==> config.mk <==
export PLATFORM = asap7
export DESIGN_NAME = serial_subtractor
export DESIGN_NICKNAME = d
export VERILOG_FILES = /design/src/rtl/sub_pkg.sv /design/src/rtl/full_subtractor.sv /design/src/rtl/serial_subtractor.sv
export SDC_FILE = /design/constraint.sdc
export NUM_CORES = 1
export LEC_CHECK = 0
export BUFFER_PORTS_ARGS = -buffer_cell BUFx4_ASAP7_75t_R
export CORE_ASPECT_RATIO = 1.5
export CORE_MARGIN = 2
export CORE_UTILIZATION = 40
export CORNER = BC
export DETAILED_ROUTE_END_ITERATION = 8
export SLEW_MARGIN = 20
export SYNTH_ARGS = -nofsm -noshare
export SYNTH_HDL_FRONTEND = slang
export SYNTH_SLANG_ARGS = --single-unit
export TNS_END_PERCENT = 5
==> constraint.sdc <==
# times in ps, capacitances in fF
create_clock -name clk -period 350 [get_ports clk]
set_clock_uncertainty 15 [all_clocks]
set_input_delay 87.5 -clock clk [delete_from_list [all_inputs] [get_ports clk]]
set_output_delay 87.5 -clock clk [all_outputs]
set_load 2 [all_outputs]
==> src/rtl/sub_pkg.sv <==
// rtl/sub_pkg.sv - shared types and defaults for the serial subtractor
package sub_pkg;

  typedef enum logic [1:0] {
    IDLE  = 2'd0,
    SHIFT = 2'd1,
    DONE  = 2'd2
  } sub_state_t;

  localparam int SUB_WIDTH_DEFAULT = 8;

endpackage

==> src/rtl/full_subtractor.sv <==
// rtl/full_subtractor.sv - one-bit full subtractor cell: d = a - b - bin
module full_subtractor (
  input  logic a,
  input  logic b,
  input  logic bin,
  output logic d,
  output logic bout
);

  assign d    = a ^ b ^ bin;
  // Borrow when the minuend bit is 0 and b is 1, or bits are equal and a borrow is pending.
  assign bout = (~a & b) | (~(a ^ b) & bin);

endmodule

==> src/rtl/serial_subtractor.sv <==
// rtl/serial_subtractor.sv - bit-serial a - b - bin_in, one bit per clock, LSB first
module serial_subtractor
  import sub_pkg::*;
#(
  parameter int WIDTH = SUB_WIDTH_DEFAULT
) (
  input  logic             clk,
  input  logic             rst_n,
  input  logic             start,
  input  logic [WIDTH-1:0] a,
  input  logic [WIDTH-1:0] b,
  input  logic             bin_in,
  output logic             busy,
  output logic             done,
  output logic [WIDTH-1:0] diff,
  output logic             borrow_out
);

  localparam int CW = $clog2(WIDTH);
  localparam logic [CW-1:0] LAST = CW'(WIDTH - 1);

  sub_state_t state, state_nx;

  logic [WIDTH-1:0] sa, sb;
  logic [WIDTH-2:0] sd;
  logic [WIDTH-1:0] sd_ext;
  logic [CW-1:0]    cnt;
  logic             br;
  logic             cell_d, cell_bout;
  logic             last_bit;
  logic             busy_nx, done_nx;

  full_subtractor u_cell (
    .a    (sa[0]),
    .b    (sb[0]),
    .bin  (br),
    .d    (cell_d),
    .bout (cell_bout)
  );

  // sd holds only the upper WIDTH-1 result bits; the new bit completes the word.
  assign sd_ext   = {cell_d, sd};
  assign last_bit = (cnt == LAST);

  always_ff @(posedge clk) begin
    if (!rst_n) state <= IDLE;
    else        state <= state_nx;
  end

  always_comb begin
    state_nx = state;
    case (state)
      IDLE:    if (start) state_nx = SHIFT;
      SHIFT:   if (last_bit) state_nx = DONE;
      DONE:    state_nx = IDLE;
      default: state_nx = IDLE;
    endcase
  end

  always_comb begin
    busy_nx = (state_nx != IDLE);
    done_nx = (state_nx == DONE);
  end

  always_ff @(posedge clk) begin
    if (!rst_n) begin
      sa         <= '0;
      sb         <= '0;
      sd         <= '0;
      br         <= 1'b0;
      cnt        <= '0;
      busy       <= 1'b0;
      done       <= 1'b0;
      diff       <= '0;
      borrow_out <= 1'b0;
    end else begin
      busy <= busy_nx;
      done <= done_nx;
      case (state)
        IDLE: begin
          if (start) begin
            sa  <= a;
            sb  <= b;
            br  <= bin_in;
            cnt <= '0;
            sd  <= '0;
          end
        end
        SHIFT: begin
          sa  <= {1'b0, sa[WIDTH-1:1]};
          sb  <= {1'b0, sb[WIDTH-1:1]};
          sd  <= sd_ext[WIDTH-1:1];
          br  <= cell_bout;
          cnt <= cnt + CW'(1);
          if (last_bit) begin
            diff       <= sd_ext;
            borrow_out <= cell_bout;
          end
        end
        default: ;
      endcase
    end
  end

endmodule

==> run metrics, run 1 <==
Congestion Overflow GR=0; initial core utilization=0.420; f_max=3830 MHz; WS Path Type=reg -> out; # fillers=338; CP Cell Sequence=INVx3, BUFx4; Rows=35; All-Layer GR Usage=0.0398; core area=61.2 sq um; TritonCTS clock tree=built; Worst Setup SP=done; first-pass GRT wire length=767 um; Worst Max-Slew Pin Slew=86.8 ps; crit path time final=261 ps; RSZ-0062 raised after global routing=no; GPL Wtd Cong=0.521; final setup TNS=0 ps; TritonRoute pass-1 iters=3; Die ar.=146 sq um; post-CTS sizing=0; outcome=finished clean; H-Tree Level Count=2; total I/O pin count=31; Via density=5.71; slowest cell delay on critical path=75 ps; Netlist cell types=26; mapped cell area=25.7 sq um; Hold Vio Cnt, Final=0; DR DRC count=0; CTS Sinks=39; CTS clk-pin slew, worst paths=24 ps; die width=10.6 um; Setup Buffers After CTS=0; Worst Path Arrival=159 ps; Nets=245; syn_area_per_cell=0.129 sq um; Critical path buffers and inverters=2; HPWL Detailed=340 um; n_diodes=0; 1st-iter DRT viols=44; worst-skew pair later-pin latency=37 ps; Worst slew margin=0.729; Slew Limit Fails=0; Worst EP required=248 ps; cell depth of the worst flop-to-flop path=4; Post-Syn Nets=221; via count of the routed design=1,673; largest delay contributor family on the critical path=flip-flops; start of the worst register-to-register path=done; number of global-route vias before repair=1,722; Antenna Nets Post-Route=0; Sequential Power Share=0.593; total power draw=0.000302 W; Hold Path Stages=1; CP Capture Type=output pin; cell-internal power=0.000224 W; CTS Buf Count=5; Post-Synthesis Cells=200; top post-synthesis cells by area=DFFHQNx1 44%, OA21x2 12%, AO32x1 6.8%; worst-path maximum fanout=12; Yosys reg bits=39; drt wl/cell=1.58 um; CP Launch Type=flip-flop; CTS root buf=BUFx2; Synth warnings=1; Sw Pwr=0.0000778 W; Final Setup Violations=0; Levels on crit path=2; Max stage delay cell, worst path=DFFHQNx1; Leak=18.3 nW; Die Y=13.8 um; Worst Hold Launch=diff[0]; MaxCap Viol Count=0; routed wire length=464 um; clock power share=0.245; area grow syn2layout=16.8%; leading area contributor after synthesis=DFFHQNx1; Port Buffer Count=30; Pwr per Cell Area=10,000 nW/um^2; combinational power share=0.162; largest net degree at the start of global routing=32; final period utilization=0.747; share of cells above drive strength 1=0.417; top-area cell type share of the netlist area=0.442; sequential area share after synthesis=0.442; Worst IR Drop VDD=1.95 mV; deepest clock path buffer count=2; switch share=0.258; hold crit path type=reg -> reg; hold buffers post-CTS=0
## Yosys cell counts (all sizes together)
cell type	n
AND2	20
AND3	10
AND4	2
AO21	7
AO32	15
AOI21	9
BUF	13
DFFHQN	39
FA	1
INV	34
NAND2	2
NOR2	2
NOR3	1
OA21	31
OA211	1
OAI21	2
OR2	1
OR3	9
OR4	1
## logic make-up after synthesis
| kind of cell | count (synthesis) | synth area share |
|---|---|---|
| DFF | 39 | 0.442 |
| adders and majority gates | 1 | 0.00793 |
| and+or+nand+nor | 48 | 0.173 |
| buffers and inverters | 47 | 0.109 |
| AOI/OAI and AO/OA | 65 | 0.269 |
## power by group through the flow
stage	Combinational (W)	Clock [W]	Sequential (W)
4_1_cts	0.0000494	0.0000757	0.000179
3_3_place_gp	0.0000493	0	0.000186
5_1_grt	0.0000516	0.0000800	0.000179
6_report	0.0000489	0.0000739	0.000179
3_5_place_dp	0.0000492	0	0.000186
2_1_floorplan	0.0000418	0	0.000184
## final cells by class
| type | count | area [sq um] | share of cell area |
|---|---|---|---|
| clock buffers | 6 | 0.437 | 0.0145 |
| inverters | 34 | 1.59 | 0.0528 |
| multi-input cells | 114 | 11.6 | 0.385 |
| flip-flops and latches | 39 | 11.4 | 0.378 |
| well taps | 70 | 2.04 | 0.0679 |
| repair buffers | 30 | 3.06 | 0.102 |
## per-layer routing
| metal | track usage | routed length, um | vias up |
|---|---|---|---|
| M7 | 0 | 0 | - |
| M6 | 0 | 0 | 0 |
| M5 | 0.0155 | 18 | 0 |
| M4 | 0.0227 | 38 | 16 |
| M3 | 0.0805 | 224 | 45 |
| M2 | 0.0756 | 182 | 894 |
| M1 | - | - | 718 |
## worst paths after layout
| check | endpoint | slack (ps) |
|---|---|---|
| worst max-delay path | done | 89 |
| worst min-delay path | diff[0] | 22 |
| worst max register to register | diff[7] | 145 |
| worst min register to register | diff[0] | 22 |
## registers in the layout, summed over array words and instances (netlist names)
signal	flops
sd	7
sb	8
borrow_out	1
sa	8
state	1
diff	8
cnt	3
br	1
done	1
busy	1
## layout by cell type, fill, tap and decap left out
cell	instances
AO32x1	15
OR4x1	1
INVx3	1
AND3x1	10
AOI21x1	9
AO21x1	7
OR2x2	1
OA21x2	31
AND2x2	18
NOR2x1	2
NOR3x1	1
AND4x1	1
OR3x1	9
BUFx4	30
FAx1	1
AND4x2	1
INVx5	1
BUFx2	6
NAND2x1	2
AND2x4	2
INVx2	1
INVx1	31
DFFHQNx1	39
OA211x2	1
OAI21x1	2
## stage by stage
step,util,instances,hold WS [ps],instance area (sq um),setup WS (ps)
2_1_floorplan,-,200,20.1,25.7,141
3_3_place_gp,0.484,287,20.9,29.6,121
3_5_place_dp,0.484,287,21.3,29.6,122
4_1_cts,0.491,293,21.9,30.1,87.9
5_1_grt,0.491,293,23.1,30.1,80.5
6_report,0.491,293,21.7,30.1,88.6
## worst reg2reg max path: stages (launching register included)
cell and delay, ps:
DFFHQNx1 75, INVx3 21, OR4x1 53, OA21x2 31, OA21x2 12
No activity file was read; power rests on OpenSTA's default activity.
==> inputs of run 2 (changes only) <==
==> constraint.sdc (replaced) <==
# times in ps, capacitances in fF
create_clock -name clk -period 250 [get_ports clk]
set_clock_uncertainty 15 [all_clocks]
set_input_delay 62.5 -clock clk [delete_from_list [all_inputs] [get_ports clk]]
set_output_delay 62.5 -clock clk [all_outputs]
set_load 2 [all_outputs]
==> run 2 against run 1 <==
Compared with the run above: register-to-register slack worse by 99 ps; critical endpoint unchanged; utilization increased by 0.45 points; design area increased by 0.92%; largest power group unchanged; final cell count rose by 0.34%.
==> run metrics, run 2 (synthesis results as in run 1) <==
f_max=4250 MHz; die width=10.6 um (unchanged); Setup Buffers After CTS=0 (unchanged); GPL Wtd Cong=0.516 (-1.1%); largest net degree at the start of global routing=32 (unchanged); CTS root buf=BUFx2; Sequential Power Share=0.546 (-0.047); Antenna Nets Post-Route=0 (unchanged); most frequent cells in the layout=39 x DFFHQNx1, 31 x INVx1, 31 x OA21x2; CP Launch Type=flip-flop; slowest cell delay on critical path=75 ps (about the same); worst-skew pair later-pin latency=38 ps (about the same); Via density=5.83 (+2.1%); Worst IR Drop VDD=3.08 mV (+58%); share of cells above drive strength 1=0.420 (+0.00260); Multi-input gate area=11.6 sq um (unchanged); DR DRC count=0 (unchanged); combinational power share=0.150 (-0.012); register area=11.4 sq um (unchanged); WS Path Type=reg -> out; HPWL Detailed=342 um (+0.65%); area grow syn2layout=17.9%; Slew Limit Fails=0 (unchanged); All-Layer GR Usage=0.0404 (+0.000619); Worst Max-Slew Pin Slew=83.2 ps (-3.66 ps); Leak=18.6 nW (+1.5%); initial core utilization=0.420 (unchanged); Hold Vio Cnt, Final=0 (unchanged); TritonCTS clock tree=built; Rows=35 (unchanged); Die ar.=146 sq um (unchanged); TritonRoute pass-1 iters=4 (+1); crit path time final=235 ps; Port Buffer Count=30 (unchanged); H-Tree Level Count=2 (unchanged); Worst Path Arrival=158 ps (about the same); Congestion Overflow GR=0 (unchanged); total I/O pin count=31 (unchanged); hold crit path type=reg -> reg; Worst slew margin=0.740 (+0.0114); cell-internal power=0.000345 W (+54%); Worst Hold Launch=diff[1]; Pwr per Cell Area=15,100 nW/um^2 (+51%); deepest clock path buffer count=2 (unchanged); first-pass GRT wire length=772 um (+0.65%); CTS clk-pin slew, worst paths=25 ps (about the same); worst-path maximum fanout=12 (unchanged); start of the worst register-to-register path=done; end of the critical path=done; CP Cell Sequence=INVx3, BUFx4; Levels on crit path=2 (unchanged); CTS Buf Count=5 (unchanged); Die Y=13.8 um (unchanged); Worst Setup SP=done; Largest regs=diff x8, sa x8, sb x8; post-CTS sizing=0 (unchanged); CTS Sinks=39 (unchanged); final period utilization=0.940; Final Setup Violations=0 (unchanged); final setup TNS=0 ps (unchanged); total power draw=0.000459 W (+52%); switch share=0.248 (-0.00957); Max stage delay cell, worst path=DFFHQNx1; 1st-iter DRT viols=25 (-43%); n_diodes=0 (unchanged); number of global-route vias before repair=1,628 (-5.5%); clock power share=0.304 (+0.059); Sw Pwr=0.000114 W (+46%); cell depth of the worst flop-to-flop path=4 (unchanged); CP Capture Type=output pin; hold buffers post-CTS=0 (unchanged); drt wl/cell=1.61 um (+1.6%); largest delay contributor family on the critical path=flip-flops; commonest non-fill, non-tap cell in the layout=DFFHQNx1; R2R Path End=borrow_out; Worst EP required=173 ps (-75 ps); MaxCap Viol Count=0 (unchanged); # fillers=335 (-0.89%); core area=61.2 sq um (unchanged); RSZ-0062 raised after global routing=no; routed wire length=473 um (+1.9%); outcome=finished clean; via count of the routed design=1,714 (+2.5%); Critical path buffers and inverters=2 (unchanged); Nets=245 (unchanged); r2r setup slk=46 ps (-99 ps)
## run 2: cell types whose count changed in the layout (fill, tap and decap cells not counted), sizes merged
cell / delta
BUF: +1
## run 2: how the worst min path moves through the flow
| stage | depth (start not counted) | to |
|---|---|---|
| floorplan | 1 | diff[0] |
| global placement | 1 | diff[3] |
| detailed placement | 1 | diff[0] |
| CTS | 1 | diff[0] |
| global route | 1 | diff[1] |
| finish | 1 | diff[1] |
## run 2: per-layer routing
metal  GRT usage  wire [um]  up-vias
M3        0.0789        224       90
M5        0.0147         17        0
M7             0          0        -
M1             -          -      719
M2        0.0835        190      889
M4        0.0205         42       16
M6             0          0        0
## run 2: through the flow
| stage | setup WS (ps) | hold WS (ps) | util | std cells | area (sq um) |
|---|---|---|---|---|---|
| after floorplan | 66.1 | 20.1 | - | 200 | 25.7 |
| after global placement | 43.1 | 20.9 | 0.484 | 287 | 29.6 |
| after detailed placement | 43.1 | 21.1 | 0.484 | 287 | 29.6 |
| after CTS | 12.7 | 21.9 | 0.496 | 294 | 30.4 |
| after global routing | 7.71 | 23.7 | 0.496 | 294 | 30.4 |
| final | 15.0 | 21.5 | 0.496 | 294 | 30.4 |
## run 2: area by class of cell
cell class	instances	share of cell area
Timing Repair Buffer	30	0.101
Tap cell	70	0.0672
Inverter	34	0.0524
Clock buffer	7	0.0235
Multi-Input combinational cell	114	0.381
Sequential cell	39	0.375
## run 2: power by group through the flow
stage | clock network [W] | registers (W) | logic [W]
6_report | 0.000139 | 0.000251 | 0.0000689
5_1_grt | 0.000147 | 0.000251 | 0.0000720
4_1_cts | 0.000142 | 0.000251 | 0.0000692
3_5_place_dp | 0 | 0.000260 | 0.0000690
3_3_place_gp | 0 | 0.000260 | 0.0000690
2_1_floorplan | 0 | 0.000258 | 0.0000585
## run 2: worst reg2reg max path: cells and delay by family (launching register included)
kind | cells | stage delay [ps]
buffers and inverters | 1 | 19
AO/OA/AOI/OAI | 2 | 43
AND/OR/NAND/NOR | 1 | 54
flip-flops | 1 | 75
==> inputs of run 3 (changes only) <==
--- a/config.mk
+++ b/config.mk
@@ -14,5 +14,7 @@
 export SLEW_MARGIN = 20
 export SYNTH_ARGS = -nofsm -noshare
 export SYNTH_HDL_FRONTEND = slang
+export SYNTH_HIERARCHICAL = 1
+export SYNTH_MINIMUM_KEEP_SIZE = 0
 export SYNTH_SLANG_ARGS = --single-unit
 export TNS_END_PERCENT = 5
==> run 3 against run 2 <==
Compared with the run above: sequential share of layout area down 0.55 points; design area up 1.5%; power up 2.4%; register-to-register slack better by 17 ps; global-route usage up 0.088 points; synthesized cell count is 1.0% higher; fmax rose by 8.1%; largest power group unchanged.
==> run metrics, run 3 <==
outcome=finished clean; number of global-route vias before repair=1,676 (+2.9%); crit path time final=217 ps (-17.7 ps); share of flip-flops with an asynchronous set or reset=0 (unchanged); top-area cell type share of the netlist area=0.433 (-0.00858); CTS clk-pin slew, worst paths=28 ps (+2 ps); die width=10.6 um (+0.62%); via count of the routed design=1,730 (+0.93%); Netlist cell types=32 (+23%); leading area contributor after synthesis=DFFHQNx1; mapped cell area=26.3 sq um (+2.0%); MaxCap Viol Count=0 (unchanged); worst-skew pair later-pin latency=39 ps (about the same); Worst EP required=173 ps (about the same); Rows=36 (+2.9%); worst-path maximum fanout=7 (-5); TritonCTS clock tree=built; Sequential Power Share=0.538 (-0.008); Worst slew margin=0.762 (+0.0222); H-Tree Level Count=2 (unchanged); Antenna Nets Post-Route=0 (unchanged); R2R Path End=sb[2]; Setup Buffers After CTS=0 (unchanged); Largest regs=diff x8, sa x8, sb x8; Synth warnings=33 (+32); sequential area share after synthesis=0.433 (-0.00858); Post-Synthesis Cells=202 (+1.0%); largest net degree at the start of global routing=32 (unchanged); CTS root buf=BUFx2; post-CTS sizing=0 (unchanged); r2r setup slk=62 ps (+17 ps); final period utilization=0.869 (-0.0708); most frequent cells in the layout=39 x DFFHQNx1, 31 x INVx1, 31 x OA21x2; combinational power share=0.149 (about the same); deepest clock path buffer count=2 (unchanged); f_max=4600 MHz (+8.1%); first-pass GRT wire length=807 um (+4.5%); Worst Setup SP=done; cell depth of the worst flop-to-flop path=4 (unchanged); Post-DP Area=30.0 sq um (+1.3%); hold crit path type=reg -> reg; clock power share=0.313 (+0.009); hold buffers post-CTS=0 (unchanged); CP Capture Type=output pin; HPWL Detailed=349 um (+2.2%); core area=63.5 sq um (+3.7%); cell-internal power=0.000347 W (+0.54%); share of cells above drive strength 1=0.377 (-0.0424); RSZ-0062 raised after global routing=no; final setup TNS=0 ps (unchanged); total I/O pin count=31 (unchanged); switch share=0.262 (+0.0136); end of the critical path=done; commonest non-fill, non-tap cell in the layout=DFFHQNx1; Final Setup Violations=0 (unchanged); wl on M2=188 um (-1.1%); top post-synthesis cells by area=DFFHQNx1 43%, OA21x2 12%, AO32x1 6.2%; TritonRoute pass-1 iters=2 (-2); Pwr per Cell Area=15,300 nW/um^2 (+0.88%); Worst IR Drop VDD=3.07 mV (-0.30%); GPL Wtd Cong=0.514 (-0.39%); Die ar.=148 sq um (+1.3%); 1st-iter DRT viols=59 (+140%); CTS Sinks=39 (unchanged); start of the worst register-to-register path=state[0]; drt wl/cell=1.59 um (-1.2%); initial core utilization=0.413 (-0.00701); Slew Limit Fails=0 (unchanged); CP Launch Type=flip-flop; Worst Path Arrival=140 ps (-18 ps); Post-synth top flop=DFFHQNx1; Final Cell Area=30.8 sq um (+1.5%); M3 wire len=234 um (+4.5%); Hold Vio Cnt, Final=0 (unchanged); Port Buffer Count=30 (unchanged); Post-Syn Nets=223 (+0.90%); most frequent cell after synthesis=DFFHQNx1; Nets=248 (+1.2%); routed wire length=477 um (+0.85%); n_diodes=0 (unchanged); Via density=5.77 (-1.1%); CTS Buf Count=5 (unchanged); DR DRC count=0 (unchanged); All-Layer GR Usage=0.0413 (+0.000875); area grow syn2layout=17.3%; Leak=18.3 nW (-1.7%); WS Path Type=reg -> out; M4 routed WL=34 um (-19%); Worst Max-Slew Pin Slew=76.1 ps (-7.12 ps); Yosys reg bits=39 (unchanged); Sw Pwr=0.000123 W (+8.0%); Congestion Overflow GR=0 (unchanged); Die Y=13.9 um (+0.71%); syn_area_per_cell=0.130 sq um (+0.97%); top post-synthesis cells by count=39 x DFFHQNx1, 31 x INVx1, 31 x OA21x2
## run 3: worst max-delay path: stages (launching register included)
cell and delay, ps:
DFFHQNx1 62, INVx3 15, BUFx4 23
## run 3: cell type report
type                            instances  area, sq um
Fill cell                             362         32.7
Clock inverter                          1       0.0729
Sequential cell                        39         11.4
Clock buffer                            7        0.714
Inverter                               36         1.74
Tap cell                               72         2.10
Timing Repair Buffer                   31         3.15
Multi-Input combinational cell        114         11.7
## run 3: metal layers
metal  part of all wire  GRT usage
M4                0.071     0.0190
M5                0.042     0.0154
M6                    0          0
M3                 0.49     0.0804
M7                    0          0
M2                 0.39     0.0872
## run 3: through the flow
stage / power [W] / hold slack [ps] / util / setup WS [ps] / instances
finish: 0.000470 / 21.7 / 0.485 / 32.7 / 300
global route: 0.000483 / 23.0 / 0.485 / 25.8 / 300
CTS: 0.000473 / 22.0 / 0.485 / 30.8 / 300
detailed placement: 0.000333 / 21.2 / 0.473 / 47.3 / 292
global placement: 0.000332 / 21.0 / 0.473 / 48.0 / 292
floorplan: 0.000323 / 20.1 / - / 62.9 / 202
## run 3: cell families after synthesis
logic type	after synthesis	synth area share
buffers and inverters	49	0.123
AOI/OAI and AO/OA	64	0.262
DFF	39	0.433
adders and majority gates	1	0.00777
and+or+nand+nor	49	0.175
## run 3: power by group through the flow
| stage | sequential (W) | clock, W | combinational, W |
|---|---|---|---|
| 3_3_place_gp | 0.000262 | 0 | 0.0000703 |
| 6_report | 0.000253 | 0.000147 | 0.0000700 |
| 2_1_floorplan | 0.000260 | 0 | 0.0000630 |
| 4_1_cts | 0.000253 | 0.000150 | 0.0000706 |
| 3_5_place_dp | 0.000262 | 0 | 0.0000705 |
| 5_1_grt | 0.000254 | 0.000156 | 0.0000736 |
## run 3: worst min path at each step
stage	startpoint	end	slack [ps]	depth (start not counted)
4_1_cts	diff[0]	diff[0]	22	1
6_report	diff[0]	diff[0]	22	1
3_5_place_dp	diff[2]	diff[2]	21	1
5_1_grt	diff[0]	diff[0]	23	1
2_1_floorplan	diff[0]	diff[0]	20	1
3_3_place_gp	diff[0]	diff[0]	21	1
